==> config.mk <==
export PLATFORM = ihp-sg13g2
export DESIGN_NAME = apb3_sccb_master_flat
export DESIGN_NICKNAME = d
export VERILOG_FILES = /design/src/rtl/apb3_sccb_master_pkg.sv /design/src/rtl/apb3_sccb_master_if.sv /design/src/rtl/apb3_sccb_master_tx_engine.sv /design/src/rtl/apb3_sccb_master.sv /design/src/flat_wrapper.sv
export SDC_FILE = /design/constraint.sdc
export NUM_CORES = 1
export LEC_CHECK = 0
export BUFFER_PORTS_ARGS = -buffer_cell sg13g2_buf_4
export CORE_UTILIZATION = 25
export CTS_CLUSTER_DIAMETER = 150
export DETAILED_ROUTE_END_ITERATION = 8
export MAX_ROUTING_LAYER = Metal4
export PLACE_DENSITY = 0.53
export SYNTH_ARGS = -nofsm -noshare
export SYNTH_HDL_FRONTEND = slang
export SYNTH_SLANG_ARGS = --single-unit
==> constraint.sdc <==
create_clock -name PCLK -period 3.5 [get_ports PCLK]
set_clock_uncertainty 0.05 [all_clocks]
set_input_delay 0 -clock PCLK [delete_from_list [all_inputs] [get_ports PCLK]]
set_output_delay 0 -clock PCLK [all_outputs]
set_load 0.05 [all_outputs]
==> src/rtl/apb3_sccb_master_pkg.sv <==
// apb3_sccb_pkg: register offsets, status/ctrl bit positions, SCCB constants and FSM state type.
package apb3_sccb_pkg;
    localparam logic [7:0] OFF_CTRL   = 8'h00;
    localparam logic [7:0] OFF_STATUS = 8'h04;
    localparam logic [7:0] OFF_ID     = 8'h08;
    localparam logic [7:0] OFF_SUB    = 8'h0C;
    localparam logic [7:0] OFF_WDATA  = 8'h10;
    localparam logic [7:0] OFF_CLKDIV = 8'h14;
    localparam int CTRL_START = 0;
    localparam int ST_BUSY    = 0;
    localparam int ST_DONE    = 1;
    localparam int ST_NACK    = 2;
    localparam logic [15:0] CLKDIV_MIN = 16'd2;
    localparam int SCCB_BITS = 27;
    typedef enum logic [2:0] {
        IDLE, START_A, START_B, BIT_LO, BIT_HI, STOP_A, STOP_B, STOP_C
    } sccb_state_t;
    // the ninth bit of each 9-bit phase is the don't-care/ack slot
    function automatic logic is_ack_bit(input logic [4:0] b);
        return b == 5'd8 || b == 5'd17 || b == 5'd26;
    endfunction
    function automatic logic [15:0] div_eff(input logic [15:0] d);
        return d < CLKDIV_MIN ? CLKDIV_MIN : d;
    endfunction
endpackage

==> src/rtl/apb3_sccb_master_if.sv <==
// apb3_sccb_master_if: APB3 completer bus (PSEL/PENABLE/PWRITE/PADDR/PWDATA in, PRDATA/PREADY/PSLVERR out).
interface apb3_sccb_master_if;
    logic        PSEL;
    logic        PENABLE;
    logic        PWRITE;
    logic [31:0] PADDR;
    logic [31:0] PWDATA;
    logic [31:0] PRDATA;
    logic        PREADY;
    logic        PSLVERR;
    modport master (output PSEL, PENABLE, PWRITE, PADDR, PWDATA, input PRDATA, PREADY, PSLVERR);
    modport slave  (input PSEL, PENABLE, PWRITE, PADDR, PWDATA, output PRDATA, PREADY, PSLVERR);
endinterface

==> src/rtl/apb3_sccb_master_tx_engine.sv <==
// sccb_tx_engine: 3-phase SCCB write FSM; in: start, id/sub/data, clkdiv, siod_i; out: busy, done/nack pulses, sioc/siod_o/siod_oe.
module sccb_tx_engine
    import apb3_sccb_pkg::*;
(
    input  logic        clk,
    input  logic        rst,
    input  logic        start,
    input  logic [7:0]  id,
    input  logic [7:0]  sub,
    input  logic [7:0]  data,
    input  logic [15:0] clkdiv,
    input  logic        siod_i,
    output logic        busy,
    output logic        done_pulse,
    output logic        nack_pulse,
    output logic        sioc,
    output logic        siod_o,
    output logic        siod_oe
);
    sccb_state_t state, nxt;
    logic [15:0] cnt, div_w;
    logic [4:0] bit_cnt, bit_nxt;
    logic [SCCB_BITS-1:0] sr;
    logic adv;
    assign busy = state != IDLE;
    assign adv = state == IDLE ? start : cnt == 16'd1;
    // pulses are combinational so the shell's sticky bits set on the same edge the FSM moves
    assign done_pulse = state == STOP_C && cnt == 16'd1;
    assign nack_pulse = state == BIT_HI && cnt == div_w && is_ack_bit(bit_cnt) && siod_i;
    always_comb begin
        nxt = state;
        bit_nxt = bit_cnt;
        case (state)
            IDLE:    begin nxt = START_A; bit_nxt = '0; end
            START_A: nxt = START_B;
            START_B: nxt = BIT_LO;
            BIT_LO:  nxt = BIT_HI;
            BIT_HI:  begin
                nxt = bit_cnt == 5'(SCCB_BITS - 1) ? STOP_A : BIT_LO;
                bit_nxt = bit_cnt == 5'(SCCB_BITS - 1) ? bit_cnt : bit_cnt + 5'd1;
            end
            STOP_A:  nxt = STOP_B;
            STOP_B:  nxt = STOP_C;
            STOP_C:  nxt = IDLE;
        endcase
    end
    always_ff @(posedge clk) begin
        if (rst) begin
            state   <= IDLE;
            cnt     <= '0;
            div_w   <= CLKDIV_MIN;
            bit_cnt <= '0;
            sr      <= '0;
            sioc    <= 1'b1;
            siod_o  <= 1'b1;
            siod_oe <= 1'b0;
        end else if (adv) begin
            state   <= nxt;
            bit_cnt <= bit_nxt;
            cnt     <= state == IDLE ? div_eff(clkdiv) : div_w;
            sioc    <= nxt inside {IDLE, START_A, BIT_HI, STOP_B, STOP_C};
            if (state == IDLE) begin
                div_w <= div_eff(clkdiv);
                // ack slots are loaded as 1 so they read as released
                sr    <= {id, 1'b1, sub, 1'b1, data, 1'b1};
            end
            if (nxt == BIT_LO) begin
                siod_o  <= sr[SCCB_BITS-1];
                siod_oe <= !is_ack_bit(bit_nxt);
                sr      <= sr << 1;
            end else if (nxt != BIT_HI) begin
                siod_o  <= !(nxt inside {START_A, START_B, STOP_A, STOP_B});
                siod_oe <= nxt inside {START_A, START_B, STOP_A, STOP_B};
            end
        end else if (busy) begin
            cnt <= cnt - 16'd1;
        end
    end
endmodule

==> src/rtl/apb3_sccb_master.sv <==
// apb3_sccb_master: APB3 register shell (CTRL/STATUS/ID/SUBADDR/WDATA/CLKDIV) around sccb_tx_engine; ports PCLK/PRESET, apb slave, SIOC/SIOD_O/SIOD_OE/SIOD_I.
module apb3_sccb_master
    import apb3_sccb_pkg::*;
#(
    parameter int          APB_DWIDTH    = 32,
    parameter int          ADDR_LSB_BITS = 8,
    parameter logic [15:0] CLKDIV_RESET  = 16'd250
) (
    input  logic                PCLK,
    input  logic                PRESET,
    apb3_sccb_master_if.slave   apb,
    output logic                SIOC,
    output logic                SIOD_O,
    output logic                SIOD_OE,
    input  logic                SIOD_I
);
    logic [ADDR_LSB_BITS-1:0] off;
    logic [7:0] id, sub, wdat;
    logic [15:0] clkdiv;
    logic done, nack, busy, done_p, nack_p;
    logic wr, w1c, cfg_wr, start_acc, locked, mapped;
    logic [APB_DWIDTH-1:0] rdata;
    logic unused_bits;
    assign unused_bits = ^{apb.PADDR[31:ADDR_LSB_BITS], apb.PWDATA[31:16]};
    assign off = apb.PADDR[ADDR_LSB_BITS-1:0];
    assign mapped = off inside {OFF_CTRL, OFF_STATUS, OFF_ID, OFF_SUB, OFF_WDATA, OFF_CLKDIV};
    assign wr = apb.PSEL & apb.PENABLE & apb.PWRITE;
    assign w1c = wr & off == OFF_STATUS;
    assign cfg_wr = wr & !busy;
    assign start_acc = cfg_wr & off == OFF_CTRL & apb.PWDATA[CTRL_START];
    // a CTRL write with START=0 is harmless while busy; config writes are not
    assign locked = busy & (off == OFF_CTRL ? apb.PWDATA[CTRL_START]
                          : off inside {OFF_ID, OFF_SUB, OFF_WDATA, OFF_CLKDIV});
    assign apb.PSLVERR = apb.PSEL & apb.PENABLE & (!mapped | (apb.PWRITE & locked));
    assign apb.PREADY = 1'b1;
    assign rdata = !apb.PSEL ? '0
                 : off == OFF_STATUS ? APB_DWIDTH'({nack, done, busy})
                 : off == OFF_ID     ? APB_DWIDTH'(id)
                 : off == OFF_SUB    ? APB_DWIDTH'(sub)
                 : off == OFF_WDATA  ? APB_DWIDTH'(wdat)
                 : off == OFF_CLKDIV ? APB_DWIDTH'(clkdiv)
                 : '0;
    assign apb.PRDATA = rdata;
    always_ff @(posedge PCLK) begin
        if (PRESET) begin
            id     <= '0;
            sub    <= '0;
            wdat   <= '0;
            clkdiv <= CLKDIV_RESET;
            done   <= 1'b0;
            nack   <= 1'b0;
        end else begin
            if (cfg_wr & off == OFF_ID)     id     <= apb.PWDATA[7:0];
            if (cfg_wr & off == OFF_SUB)    sub    <= apb.PWDATA[7:0];
            if (cfg_wr & off == OFF_WDATA)  wdat   <= apb.PWDATA[7:0];
            if (cfg_wr & off == OFF_CLKDIV) clkdiv <= apb.PWDATA[15:0];
            // hardware set outranks both START clear and W1C
            done <= done_p | (done & !start_acc & !(w1c & apb.PWDATA[ST_DONE]));
            nack <= nack_p | (nack & !start_acc & !(w1c & apb.PWDATA[ST_NACK]));
        end
    end
    sccb_tx_engine u_eng (
        .clk        (PCLK),
        .rst        (PRESET),
        .start      (start_acc),
        .id         (id),
        .sub        (sub),
        .data       (wdat),
        .clkdiv     (clkdiv),
        .siod_i     (SIOD_I),
        .busy       (busy),
        .done_pulse (done_p),
        .nack_pulse (nack_p),
        .sioc       (SIOC),
        .siod_o     (SIOD_O),
        .siod_oe    (SIOD_OE)
    );
endmodule

==> src/flat_wrapper.sv <==
// flat-port wrapper written by rule: the top's interface ports become plain ports
module apb3_sccb_master_flat import apb3_sccb_pkg::*;
#(
    parameter int          APB_DWIDTH    = 32,
    parameter int          ADDR_LSB_BITS = 8,
    parameter logic [15:0] CLKDIV_RESET  = 16'd250
)
  (PCLK, PRESET, SIOC, SIOD_O, SIOD_OE, SIOD_I, apb_PSEL, apb_PENABLE, apb_PWRITE, apb_PADDR, apb_PWDATA, apb_PRDATA, apb_PREADY, apb_PSLVERR);
  apb3_sccb_master_if apb_i ();
  input  logic PCLK;
  input  logic PRESET;
  output logic SIOC;
  output logic SIOD_O;
  output logic SIOD_OE;
  input  logic SIOD_I;
  input wire logic [$bits(apb_i.PSEL)-1:0] apb_PSEL;
  input wire logic [$bits(apb_i.PENABLE)-1:0] apb_PENABLE;
  input wire logic [$bits(apb_i.PWRITE)-1:0] apb_PWRITE;
  input wire logic [$bits(apb_i.PADDR)-1:0] apb_PADDR;
  input wire logic [$bits(apb_i.PWDATA)-1:0] apb_PWDATA;
  output wire logic [$bits(apb_i.PRDATA)-1:0] apb_PRDATA;
  output wire logic [$bits(apb_i.PREADY)-1:0] apb_PREADY;
  output wire logic [$bits(apb_i.PSLVERR)-1:0] apb_PSLVERR;
  assign apb_i.PSEL = apb_PSEL;
  assign apb_i.PENABLE = apb_PENABLE;
  assign apb_i.PWRITE = apb_PWRITE;
  assign apb_i.PADDR = apb_PADDR;
  assign apb_i.PWDATA = apb_PWDATA;
  assign apb_PRDATA = apb_i.PRDATA;
  assign apb_PREADY = apb_i.PREADY;
  assign apb_PSLVERR = apb_i.PSLVERR;
  apb3_sccb_master #(.APB_DWIDTH(APB_DWIDTH), .ADDR_LSB_BITS(ADDR_LSB_BITS), .CLKDIV_RESET(CLKDIV_RESET)) u_core (.PCLK(PCLK), .PRESET(PRESET), .apb(apb_i), .SIOC(SIOC), .SIOD_O(SIOD_O), .SIOD_OE(SIOD_OE), .SIOD_I(SIOD_I));
endmodule
==> flow_summary.rst, run 1 <==
.. list-table::
   :header-rows: 1

   * - Metric
     - Value
   * - Max Fanout on Critical Path
     - 8
   * - Core box area
     - 48500 um2
   * - Nets
     - 1091
   * - # diodes
     - 0
   * - Standard-cell rows
     - 58
   * - DR pass1 iterations
     - 4
   * - Total instance count after detailed placement
     - 981
   * - Largest vdd supply drop
     - 0.00744 V
   * - Relative contribution of combinational cells to total power
     - 3.6%
   * - Post-detailed-routing wire length
     - 28.1 mm
   * - Critical path data required time
     - 3.62 ns
   * - Count of H-tree levels built during CTS
     - 4
   * - Vias in the first global route
     - 6324
   * - Fin util
     - 30.2%
   * - Total global routing track utilization
     - 7.97%
   * - Min-Delay Path Class
     - in -> reg
   * - Number of antenna violations at the first check in global routing
     - 0
   * - Worst hold path depth
     - 4
   * - Leakage component of the power
     - 2180 nW
   * - Net switching power figure
     - 0.438 mW
   * - Hpwl dp
     - 22.2 mm
   * - Number of sinks on the clock net
     - 112
   * - Total congestion overflow
     - 0
   * - Final Hold Violating Endpoints
     - 0
   * - Die X-Extent
     - 257 um
   * - Top FF cell, synth
     - dfrbpq_1
   * - Most common cell after layout, fill and taps aside
     - nand2_1
   * - Initial core utilization
     - 25.3%
   * - Die Outline Area
     - 65900 um2
   * - Final routed DRC violation total
     - 0
   * - Floorplan die height
     - 257 um
   * - Hold WS
     - 0.0103 ns
   * - Netlist cell types
     - 36
   * - Worst reg2reg path depth
     - 9
   * - Synth Area per Inst
     - 14.9 um2
   * - Proportion of layout cells with a drive suffix above 1
     - 7.85%
   * - Pwr dens
     - 196 nW/um2
   * - Outcome
     - finished, violations left
   * - Violated checks
     - fanout limit
   * - Yosys synthesis warning count
     - 1
   * - Flip-flop and latch count after synthesis
     - 112
   * - Root Buffer Master
     - buf_8
   * - Area growth syn-to-layout
     - 19.2%
   * - Max-fanout violation count
     - 1
   * - CTS buffer count
     - 17
   * - Slew Limit Headroom
     - 77.5%
   * - Final Cycle Share
     - 64.5%
   * - Total of cells resized after clock tree synthesis
     - 0
   * - Achievable Freq
     - 443 MHz
   * - Min setup slack post-route
     - 1.24 ns
   * - Worst path arrival time
     - 2.38 ns
   * - Switching share of total power
     - 15.2%
   * - Clock tree from TritonCTS
     - done
   * - Sum of negative setup slack
     - 0 ns
   * - Count of endpoints failing setup in the final report
     - 0
   * - Clk pin slew, worst setup/hold paths
     - 0.03 ns
   * - Maximum Capacitance Violations
     - 0
   * - CTS Buffer Depth
     - 2
   * - Post-synthesis cell area
     - 12300 um2
   * - RSZ-0062 raised after global routing
     - false
   * - Wire length of the first global-routing pass
     - 43.5 mm
   * - Number of antenna-violating nets in the routed design
     - 0
   * - Count of inserted tapcells
     - 0
   * - Cells after synthesis
     - 828
   * - Vias per inst
     - 5.90
   * - Worst setup EP type
     - flip-flop
   * - Share of power burned in registers
     - 59.7%
   * - Fraction of the yosys area taken by sequential cells
     - 44.6%
   * - Pre-CTS setup slack
     - 1.26 ns
   * - Wire length per cell
     - 27.6 um
   * - Number of top-level design ports
     - 107
   * - Critical path class
     - reg -> reg
   * - Source of the worst register-to-register timing path
     - u_core.u_eng.state[0]
   * - Largest net degree at the start of global routing
     - 17
   * - Starting DRC count in detailed routing
     - 326
   * - Cell-internal power
     - 2.44 mW
   * - Startpoint of the tightest hold check path
     - SIOD_I
   * - Clock share of power
     - 36.7%
   * - Kind of start point of the critical path
     - flip-flop
   * - Final max-slew violation count
     - 0
   * - Buffers on Ports
     - 49
   * - Fin cells
     - 1019
   * - Via total after detailed routing
     - 6012
   * - Clock latency at the later pin of the worst-skew pair
     - 0.30 ns
   * - Worst-Margin Slew
     - 0.565 ns
   * - Global placement routability congestion
     - 0.580
   * - Startpoint of the most critical setup path
     - u_core.u_eng.state[0]
   * - Most used cells in the layout excluding fill and tap cells
     - nand2_1 (115), tiehi (113), dfrbpq_1 (112)
   * - Minimum period implied by the final worst setup slack
     - 2.26 ns
synthesized netlist by cell type, types with 8 or more instances:
| library cell | number | share of area, % |
|---|---|---|
| nor3_1 | 39 | 2.9 |
| xor2_1 | 13 | 1.5 |
| nor2b_1 | 10 | 0.74 |
| buf_2 | 22 | 1.6 |
| and2_1 | 37 | 2.7 |
| nand3_1 | 43 | 3.2 |
| a221oi_1 | 8 | 0.94 |
| nand4_1 | 8 | 0.71 |
| mux2_1 | 30 | 4.4 |
| nor4_1 | 8 | 0.71 |
| buf_4 | 10 | 1.2 |
| a21oi_1 | 79 | 5.8 |
| o21ai_1 | 33 | 2.4 |
| inv_1 | 18 | 0.80 |
| nand2_1 | 115 | 6.8 |
| a21o_1 | 11 | 1.1 |
| or2_1 | 10 | 0.74 |
| nand2b_1 | 24 | 1.8 |
| buf_1 | 50 | 3.0 |
| a22oi_1 | 30 | 2.6 |
| nor2_1 | 74 | 4.4 |
| dfrbpq_1 | 112 | 45 |
worst max-delay path: stages (launching register included):
cell and delay (ns):
dfrbpq_1 0.23, or2_1 0.20, nor2_2 0.17, a21o_1 0.34, buf_1 0.28, a21o_1 0.25
buf_1 0.22, buf_1 0.22, nor2_1 0.06, nor3_1 0.10
area by class of cell:
| class | instances | area (um2) |
|---|---|---|
| clock buffers | 17 | 749 |
| fillers | 3261 | 33900 |
| inverters | 18 | 98.0 |
| multi-input cells | 609 | 5870 |
| flip-flops and latches | 112 | 5490 |
| tie cells | 129 | 936 |
| repair buffers | 134 | 1520 |
worst paths after layout:
kind	end	slack, ns
setup / recovery	u_core.u_eng.sr[4]	1.24
hold / removal	u_core.nack	0.01
setup reg to reg	u_core.u_eng.sr[4]	1.24
hold reg to reg	u_core.id[3]	0.26
per-stage QoR:
step | power [mW] | cell area [um2]
floorplan | 1.79 | 13200
global placement | 1.82 | 13600
detailed placement | 1.82 | 13600
CTS | 2.90 | 14700
global route | 2.96 | 14700
finish | 2.88 | 14700
logic make-up after synthesis:
kind of cell / after synthesis / synth area share (%)
and+or+nand+nor: 400 / 28.2
DFF: 112 / 44.6
muxes: 30 / 4.43
buffers and inverters: 105 / 7.51
AOI/OAI and AO/OA: 161 / 13.0
other: 2 / 0.118
xor gates and xnor gates: 18 / 2.13
routing by layer:
layer   GRT usage [%]  up-vias  routed length (um)
Metal1              -     3146                   -
Metal2           14.4     2801               15500
Metal3           9.14       65               12300
Metal4         0.0197        0                 316
Metal5              -        -                   0
what timing repair did:
action | CTS | global route
hold buffers | 21 | 0
setup buffers | 0 | 0
endpoints found under the hold margin | 50 | 0
state kept, by name (all words and copies together) (netlist names):
signal                flops
u_core.u_eng.sr          27
u_core.clkdiv            16
u_core.u_eng.cnt         16
u_core.u_eng.div_w       16
u_core.id                 8
u_core.sub                8
u_core.wdat               8
u_core.u_eng.bit_cnt      5
u_core.u_eng.state        3
u_core.done               1
u_core.nack               1
u_core.u_eng.sioc         1
u_core.u_eng.siod_o       1
u_core.u_eng.siod_oe      1
power groups by stage:
stage / Sequential (mW) / Combinational, mW / Clock (mW)
3_3_place_gp: 1.73 / 0.0885 / 0
4_1_cts: 1.72 / 0.103 / 1.08
6_report: 1.72 / 0.104 / 1.06
3_5_place_dp: 1.73 / 0.0881 / 0
5_1_grt: 1.72 / 0.115 / 1.13
2_1_floorplan: 1.73 / 0.0547 / 0
(Power assumes the default switching activity.)
==> run 2: changes to the inputs <==
--- a/config.mk
+++ b/config.mk
@@ -5,6 +5,7 @@
 export SDC_FILE = /design/constraint.sdc
 export NUM_CORES = 1
 export LEC_CHECK = 0
+export ABC_AREA = 1
 export BUFFER_PORTS_ARGS = -buffer_cell sg13g2_buf_4
 export CORE_UTILIZATION = 25
 export CTS_CLUSTER_DIAMETER = 150
==> constraint.sdc (replaced) <==
create_clock -name PCLK -period 2.2 [get_ports PCLK]
set_clock_uncertainty 0.05 [all_clocks]
set_input_delay 0 -clock PCLK [delete_from_list [all_inputs] [get_ports PCLK]]
set_output_delay 0 -clock PCLK [all_outputs]
set_load 0.05 [all_outputs]
==> run 2 against run 1 <==
  * The run still ends with fanout limit unresolved
  * Total power up 59%
  * First-iteration DRC count down 23%
  * Wire length decreased by 4.0%
  * Register-to-register slack lost 0.98 ns
  * Sequential power up 59%
  * Critical path type is now reg -> out
  * Critical endpoint is now apb_PRDATA[0]
  * Largest power group unchanged
  * Highest routed layer unchanged
==> flow_summary.rst, run 2 <==
.. list-table::
   :header-rows: 1

   * - Metric
     - Value
   * - Pwr dens
     - 306 nW/um2 (was 196 nW/um2)
   * - Floorplan die height
     - 256 um (was 257 um)
   * - Post-route cell area
     - 14900 um2 (was 14700 um2)
   * - Critical path data required time
     - 2.15 ns (was 3.62 ns)
   * - Worst setup EP type
     - primary output (was flip-flop)
   * - Count of H-tree levels built during CTS
     - 4 (unchanged)
   * - Total instance count after detailed placement
     - 1105 (was 981)
   * - RSZ-0062 raised after global routing
     - false (unchanged)
   * - Fraction of the yosys area taken by sequential cells
     - 44.8% (was 44.6%)
   * - Internal reg-to-reg setup slack
     - 0.26 ns (was 1.24 ns)
   * - Worst reg2reg path depth
     - 11 (was 9)
   * - Total global routing track utilization
     - 7.61% (was 7.97%)
   * - Post-CTS repair timing setup buffer count
     - 0 (unchanged)
   * - Startpoint of the most critical setup path
     - u_core.u_eng.state[0] (unchanged)
   * - Core box area
     - 48400 um2 (was 48500 um2)
   * - Hpwl dp
     - 21.4 mm (was 22.2 mm)
   * - Most instantiated cells after synthesis
     - nand2_1 (154), o21ai_1 (122), dfrbpq_1 (112) (was nand2_1 (115), dfrbpq_1 (112), a21oi_1 (79))
   * - Vias in the first global route
     - 6553 (was 6324)
   * - Final max-slew violation count
     - 0 (unchanged)
   * - Largest net degree at the start of global routing
     - 17 (unchanged)
   * - Die X-Extent
     - 256 um (was 257 um)
   * - Max Fanout on Critical Path
     - 7 (was 8)
   * - Nets
     - 1216 (was 1091)
   * - Clk pin slew, worst setup/hold paths
     - 0.03 ns (about the same)
   * - Number of buffer and inverter stages on the critical path
     - 5 (was 3)
   * - Proportion of layout cells with a drive suffix above 1
     - 9.09% (was 7.85%)
   * - Cells after synthesis
     - 925 (was 828)
   * - Slew Limit Headroom
     - 84.9% (was 77.5%)
   * - Metal3 Use GR
     - 9.80% (was 9.14%)
   * - Via total after detailed routing
     - 6266 (was 6012)
   * - Standard-cell rows
     - 58 (unchanged)
   * - Post-detailed-routing wire length
     - 27.0 mm (was 28.1 mm)
   * - Clock latency at the later pin of the worst-skew pair
     - 0.31 ns (was 0.30 ns)
   * - Most used routing layer in global routing
     - Metal2 (unchanged)
   * - Area share of the leading cell type in the synthesized netlist
     - 44.8% (was 44.6%)
   * - Sum of negative setup slack
     - 0 ns (unchanged)
   * - Leakage component of the power
     - 2150 nW (was 2180 nW)
   * - Area post-placement
     - 13800 um2 (was 13600 um2)
   * - Starting DRC count in detailed routing
     - 252 (was 326)
   * - Minimum period implied by the final worst setup slack
     - 2.01 ns
   * - Outcome
     - finished, violations left (unchanged)
   * - Source of the worst register-to-register timing path
     - u_core.u_eng.bit_cnt[3] (was u_core.u_eng.state[0])
   * - Area growth syn-to-layout
     - 22.0% (was 19.2%)
   * - Worst-Margin Slew
     - 0.380 ns (was 0.565 ns)
   * - Netlist cell types
     - 28 (was 36)
   * - Top FF cell, synth
     - dfrbpq_1 (unchanged)
   * - Cell type with the highest aggregate area in the netlist
     - dfrbpq_1 (unchanged)
   * - Root Buffer Master
     - buf_8 (unchanged)
   * - Fill cells
     - 3293 (was 3261)
   * - Final Cycle Share
     - 91.4%
   * - Number of antenna violations at the first check in global routing
     - 0 (unchanged)
   * - Metal2 Resource Use GR
     - 12.3% (was 14.4%)
   * - Wire length per cell
     - 23.6 um (was 27.6 um)
   * - Crit path largest cell delay
     - 0.24 ns (was 0.34 ns)
   * - Count of endpoints failing setup in the final report
     - 0 (unchanged)
   * - Buffers on Ports
     - 49 (unchanged)
   * - Worst path arrival time
     - 1.96 ns (was 2.38 ns)
   * - Global-route track usage on Metal4
     - 0.0990% (was 0.0197%)
   * - Number of antenna-violating nets in the routed design
     - 0 (unchanged)
   * - Number of top-level design ports
     - 107 (unchanged)
   * - Ranking of synthesized cells by area
     - dfrbpq_1 (45%), nand2_1 (9.1%), o21ai_1 (9.0%) (was dfrbpq_1 (45%), nand2_1 (6.8%), a21oi_1 (5.8%))
   * - Crit path max-delay family
     - buffers and inverters (unchanged)
   * - Flip-flop and latch count after synthesis
     - 112 (unchanged)
   * - Largest vdd supply drop
     - 0.0135 V (was 0.00744 V)
   * - Final routed DRC violation total
     - 0 (unchanged)
   * - Maximum Capacitance Violations
     - 0 (unchanged)
   * - Most repeated cell in the gate-level netlist after synthesis
     - nand2_1 (unchanged)
   * - FF-to-FF End
     - u_core.u_eng.sr[17] (was u_core.u_eng.sr[4])
   * - Most used cells in the layout excluding fill and tap cells
     - nand2_1 (154), o21ai_1 (122), tiehi (113) (was nand2_1 (115), tiehi (113), dfrbpq_1 (112))
   * - Yosys synthesis warning count
     - 1 (unchanged)
   * - Violated checks
     - fanout limit (unchanged)
   * - Ordered list of cells on the worst path
     - nor2_2 -> inv_4 -> nor2_2 -> buf_1 -> inv_2 -> buf_1 -> a22oi_1 -> o21ai_1 -> a221oi_1 -> nor2_1 -> buf_4 (was or2_1 -> nor2_2 -> a21o_1 -> buf_1 -> a21o_1 -> buf_1 -> buf_1 -> nor2_1 -> nor3_1)
   * - Flip-flop count of the largest register after layout
     - 27 (unchanged)
   * - Critical path class
     - reg -> out (was reg -> reg)
   * - Synth Area per Inst
     - 13.2 um2 (was 14.9 um2)
   * - Fin cells
     - 1144 (was 1019)
   * - Kind of start point of the critical path
     - flip-flop (unchanged)
   * - Fin util
     - 30.9% (was 30.2%)
   * - Total congestion overflow
     - 0 (unchanged)
   * - CTS buffer count
     - 17 (unchanged)
   * - Worst Setup EP
     - apb_PRDATA[0] (was u_core.u_eng.sr[4])
   * - Number of sinks on the clock net
     - 112 (unchanged)
   * - CTS Buffer Depth
     - 2 (unchanged)
   * - # diodes
     - 0 (unchanged)
   * - Largest register by flop count
     - u_core.u_eng.sr (unchanged)
   * - Vias per inst
     - 5.48 (was 5.90)
   * - Global placement routability congestion
     - 0.608 (was 0.580)
   * - Die Outline Area
     - 65700 um2 (was 65900 um2)
   * - Final Hold Violating Endpoints
     - 0 (unchanged)
   * - Count of inserted tapcells
     - 0 (unchanged)
   * - Clock tree from TritonCTS
     - done (unchanged)
   * - Max-fanout violation count
     - 1 (unchanged)
   * - Path length in cells of the critical path
     - 11 (was 9)
   * - Min-Delay Path Class
     - in -> reg (unchanged)
   * - Achievable Freq
     - 498 MHz
   * - Slowest cell on crit path
     - dfrbpq_1 (was a21o_1)
   * - Post-synthesis cell area
     - 12200 um2 (was 12300 um2)
   * - Wire length of the first global-routing pass
     - 42.0 mm (was 43.5 mm)
   * - Most common cell after layout, fill and taps aside
     - nand2_1 (unchanged)
   * - Initial core utilization
     - 25.3% (about the same)
   * - DR pass1 iterations
     - 4 (unchanged)
run 2: power by group:
part	internal (mW)	switching, mW
combinational	0.0569	0.106
clock	1.09	0.590
sequential	2.73	0.000529
total	3.88	0.697
run 2: stage by stage:
| step | hold slack, ns | worst slack, ns | power [mW] |
|---|---|---|---|
| after floorplan | 0.0619 | 0.553 | 2.85 |
| after global placement | 0.113 | 0.220 | 2.90 |
| after detailed placement | 0.117 | 0.235 | 2.90 |
| after CTS | 0.0408 | 0.135 | 4.62 |
| after global routing | 0.0930 | 0.0226 | 4.70 |
| final | 0.0737 | 0.190 | 4.58 |
run 2: layout make-up:
| type | count | area (um2) | area share [%] |
|---|---|---|---|
| tie cells | 129 | 936 | 6.26 |
| inverters | 114 | 637 | 4.26 |
| repair buffers | 146 | 1640 | 10.9 |
| clock buffers | 17 | 749 | 5.01 |
| flip-flops and latches | 112 | 5490 | 36.7 |
| multi-input cells | 626 | 5500 | 36.8 |
run 2: what timing repair did:
item / CTS / global route
endpoints found under the hold margin: 48 / 0
resized for setup: 0 / 1
hold buffers: 22 / 0
endpoints found under the setup margin: 0 / 1
run 2: logic make-up after synthesis:
family          Yosys count  synth area share [%]
xor+xnor                 19                  2.25
simple gates            359                  23.8
flops                   112                  44.8
buf+inv                 185                  10.2
other cells               2                 0.119
compound gates          248                  18.8
run 2: how the worst min path moves through the flow:
| stage | slack (ns) | start | cells past startpoint | to |
|---|---|---|---|---|
| floorplan | 0.06 | apb_PWDATA[0] | 2 | u_core.clkdiv[0] |
| global placement | 0.11 | PRESET | 2 | u_core.nack |
| detailed placement | 0.12 | PRESET | 2 | u_core.nack |
| CTS | 0.04 | apb_PADDR[0] | 5 | u_core.id[0] |
| global route | 0.09 | apb_PADDR[1] | 5 | u_core.id[0] |
| finish | 0.07 | apb_PADDR[1] | 5 | u_core.id[0] |
run 2: tightest hold or removal path: cells and delay by family:
| family | cells | cell delay [ns] |
|---|---|---|
| AO/OA/AOI/OAI | 1 | 0.07 |
| buffers and inverters | 1 | 0.07 |
| AND/OR/NAND/NOR | 3 | 0.22 |
run 2: per-layer routing:
layer / vias to the layer above / routed length, um
Metal5: - / 0
Metal3: 84 / 13100
Metal1: 3406 / -
Metal4: 0 / 534
Metal2: 2776 / 13300
==> run 3: changes to the inputs <==
--- a/config.mk
+++ b/config.mk
@@ -5,7 +5,6 @@
 export SDC_FILE = /design/constraint.sdc
 export NUM_CORES = 1
 export LEC_CHECK = 0
-export ABC_AREA = 1
 export BUFFER_PORTS_ARGS = -buffer_cell sg13g2_buf_4
 export CORE_UTILIZATION = 25
 export CTS_CLUSTER_DIAMETER = 150
==> run 3 against run 2 <==
  * The run ends with hold timing, fanout limit unresolved
  * Sequential share of layout area rose by 0.53 points
  * Sequential cell count stayed put
  * Wire length increased by 3.9%
  * First-iteration DRC count increased by 25%
  * Global-route usage rose by 0.29 points
  * Cell count fell by 10%
  * Critical path type is now reg -> reg
  * Largest cell class unchanged
==> flow_summary.rst, run 3 (same netlist as run 1, synthesis figures left out) <==
.. list-table::
   :header-rows: 1

   * - Metric
     - Value
   * - Total global routing track utilization
     - 7.90% (was 7.61%)
   * - Worst setup EP type
     - flip-flop (was primary output)
   * - Max Fanout on Critical Path
     - 8 (was 7)
   * - Worst hold path depth
     - 4 (was 5)
   * - Count of endpoints failing setup in the final report
     - 0 (unchanged)
   * - Achievable Freq
     - 557 MHz (was 498 MHz)
   * - Min setup slack post-route
     - 0.405 ns (was 0.190 ns)
   * - FF-to-FF End
     - u_core.u_eng.sr[5] (was u_core.u_eng.sr[17])
   * - Max-fanout violation count
     - 1 (unchanged)
   * - Cell-internal power
     - 3.88 mW (about the same)
   * - Post-detailed-routing wire length
     - 28.0 mm (was 27.0 mm)
   * - Count of inserted tapcells
     - 0 (unchanged)
   * - Buffers on Ports
     - 49 (unchanged)
   * - # diodes
     - 0 (unchanged)
   * - Most common cell after layout, fill and taps aside
     - nand2_1 (unchanged)
   * - Share of power burned in registers
     - 59.7% (about the same)
   * - Min-Delay Path Class
     - in -> reg (unchanged)
   * - Sequential cell area
     - 5490 um2 (unchanged)
   * - Terminating pin of the worst hold path
     - u_core.nack (was u_core.id[0])
   * - Kind of start point of the critical path
     - flip-flop (unchanged)
   * - Final max-slew violation count
     - 0 (unchanged)
   * - Area growth syn-to-layout
     - 19.8% (was 22.0%)
   * - Initial core utilization
     - 25.3% (about the same)
   * - Multi-input logic area
     - 5870 um2 (was 5500 um2)
   * - Critical path class
     - reg -> reg (was reg -> out)
   * - Vias per inst
     - 5.89 (was 5.48)
   * - Relative contribution of combinational cells to total power
     - 3.6% (about the same)
   * - CTS Buffer Depth
     - 2 (unchanged)
   * - DR pass1 iterations
     - 5 (was 4)
   * - RSZ-0062 raised after global routing
     - false (unchanged)
   * - Critical path data required time
     - 2.32 ns (was 2.15 ns)
   * - Global placement routability congestion
     - 0.582 (was 0.608)
   * - Slew Limit Headroom
     - 84.9% (about the same)
   * - Proportion of layout cells with a drive suffix above 1
     - 8.38% (was 9.09%)
   * - Floorplan die height
     - 257 um (was 256 um)
   * - Flip-flop count of the largest register after layout
     - 27 (unchanged)
   * - Largest net degree at the start of global routing
     - 17 (unchanged)
   * - Ordered list of cells on the worst path
     - or3_1 -> nor2_2 -> and3_1 -> a21o_1 -> buf_2 -> buf_8 -> nor2_1 -> nor3_1 (was nor2_2 -> inv_4 -> nor2_2 -> buf_1 -> inv_2 -> buf_1 -> a22oi_1 -> o21ai_1 -> a221oi_1 -> nor2_1 -> buf_4)
   * - Slowest cell on crit path
     - or3_1 (was dfrbpq_1)
   * - Total of cells resized after clock tree synthesis
     - 0 (unchanged)
   * - Total congestion overflow
     - 0 (unchanged)
   * - Worst path arrival time
     - 1.91 ns (was 1.96 ns)
   * - Minimum period implied by the final worst setup slack
     - 1.80 ns (was 2.01 ns)
   * - Number of antenna violations at the first check in global routing
     - 0 (unchanged)
   * - Hold WS
     - -0.000258 ns (was 0.0737 ns)
   * - Standard-cell rows
     - 58 (unchanged)
   * - Final routed DRC violation total
     - 0 (unchanged)
   * - Clk pin slew, worst setup/hold paths
     - 0.03 ns (about the same)
   * - Startpoint of the tightest hold check path
     - SIOD_I (was apb_PADDR[1])
   * - Worst reg2reg path depth
     - 8 (was 11)
   * - Source of the worst register-to-register timing path
     - u_core.u_eng.state[0] (was u_core.u_eng.bit_cnt[3])
   * - Number of top-level design ports
     - 107 (unchanged)
   * - Core box area
     - 48500 um2 (was 48400 um2)
   * - Number of sinks on the clock net
     - 112 (unchanged)
   * - Die Outline Area
     - 65900 um2 (was 65700 um2)
   * - Via total after detailed routing
     - 6045 (was 6266)
   * - Final Cycle Share
     - 81.6% (was 91.4%)
   * - Largest register by flop count
     - u_core.u_eng.sr (unchanged)
   * - Violated checks
     - hold timing, fanout limit (was fanout limit)
   * - Die X-Extent
     - 257 um (was 256 um)
   * - Count of H-tree levels built during CTS
     - 4 (unchanged)
   * - Net switching power figure
     - 0.694 mW (was 0.697 mW)
   * - Worst-Margin Slew
     - 0.378 ns (was 0.380 ns)
   * - Wire length of the first global-routing pass
     - 43.1 mm (was 42.0 mm)
   * - Sum of negative setup slack
     - 0 ns (unchanged)
   * - Nets
     - 1098 (was 1216)
   * - Starting DRC count in detailed routing
     - 316 (was 252)
   * - Crit path largest cell delay
     - 0.28 ns (was 0.24 ns)
   * - Clock tree from TritonCTS
     - done (unchanged)
   * - Switching share of total power
     - 15.2% (about the same)
   * - Wire length per cell
     - 27.3 um (was 23.6 um)
   * - Maximum Capacitance Violations
     - 0 (unchanged)
   * - Fill cells
     - 3276 (was 3293)
   * - CTS buffer count
     - 17 (unchanged)
   * - Fin cells
     - 1026 (was 1144)
   * - Hpwl dp
     - 22.3 mm (was 21.4 mm)
   * - Pre-CTS setup slack
     - 0.396 ns (was 0.235 ns)
   * - Leakage component of the power
     - 2170 nW (was 2150 nW)
   * - Root Buffer Master
     - buf_8 (unchanged)
   * - Total instance count after detailed placement
     - 990 (was 1105)
   * - Outcome
     - finished, violations left (unchanged)
   * - Vias in the first global route
     - 6255 (was 6553)
   * - Clock share of power
     - 36.7% (about the same)
   * - Largest vdd supply drop
     - 0.00524 V (was 0.0135 V)
   * - Clock latency at the later pin of the worst-skew pair
     - 0.30 ns (was 0.31 ns)
   * - Final Hold Violating Endpoints
     - 1 (was 0)
   * - Most used cells in the layout excluding fill and tap cells
     - nand2_1 (115), tiehi (113), dfrbpq_1 (112) (was nand2_1 (154), o21ai_1 (122), tiehi (113))
   * - Pwr dens
     - 310 nW/um2 (was 306 nW/um2)
   * - Number of antenna-violating nets in the routed design
     - 0 (unchanged)
   * - Internal reg-to-reg setup slack
     - 0.40 ns (was 0.26 ns)
-- run 3: cell count changes in the layout (fill, tap and decap cells not counted), moves of 30 or more --
cell,previous run,this run
nand2_1,154,115
o21ai_1,122,33
inv_1,109,18
mux2_1,0,30
and2_1,0,37
nor3_1,9,39
-- run 3: worst max-delay path, delay by kind of cell (launching register included) --
family,cells,cell delay (ns)
and+or+nand+nor,5,0.87
AOI/OAI and AO/OA,1,0.21
buffers and inverters,2,0.29
DFF,1,0.23
-- run 3: what timing repair did --
item,CTS,global route
hold endpoints to repair,56,0
hold buffers,19,0
setup buffers,0,0
-- run 3: how the worst max path moves through the flow --
stage                                     start               endpoint  slack (ns)  cells after the start
after floorplan           u_core.u_eng.state[0]  u_core.u_eng.state[2]        0.77                     10
after global placement    u_core.u_eng.state[0]     u_core.u_eng.sr[4]        0.40                      8
after detailed placement  u_core.u_eng.state[0]    u_core.u_eng.sr[23]        0.40                      8
after CTS                 u_core.u_eng.state[0]    u_core.u_eng.sr[23]        0.38                      8
after global routing      u_core.u_eng.state[0]    u_core.u_eng.sr[24]        0.26                      8
final                     u_core.u_eng.state[0]     u_core.u_eng.sr[5]        0.40                      8
-- run 3: routing by layer --
| layer | routed length, um | up-vias | global-route usage (%) | part of all wire (%) |
|---|---|---|---|---|
| Metal2 | 14700 | 2766 | 13.9 | 52 |
| Metal4 | 764 | 0 | 0.0263 | 2.7 |
| Metal3 | 12600 | 118 | 9.40 | 45 |
| Metal1 | - | 3161 | - | - |
| Metal5 | 0 | - | - | 0 |
-- run 3: power groups by stage --
stage	sequential (mW)	combinational, mW	clock, mW
6_report	2.73	0.164	1.68
2_1_floorplan	2.76	0.0869	0
3_3_place_gp	2.76	0.141	0
3_5_place_dp	2.76	0.141	0
4_1_cts	2.73	0.163	1.71
5_1_grt	2.73	0.182	1.79
-- run 3: per-stage QoR --
step                utilization (%)  cell area (um2)  total power, mW  hold slack, ns
finish                         30.4            14700             4.57       -0.000258
CTS                            30.4            14700             4.61         0.00498
global route                   30.4            14700             4.71          0.0119
floorplan                         -            13200             2.85          0.0558
detailed placement             28.2            13700             2.90           0.126
global placement               28.2            13700             2.90           0.123
-- run 3: area by class of cell --
cell class	instances	area share (%)
Clock buffer	17	5.09
Inverter	18	0.665
Multi-Input combinational cell	609	39.9
Sequential cell	112	37.2
Tie cell	129	6.35
Timing Repair Buffer	141	10.8
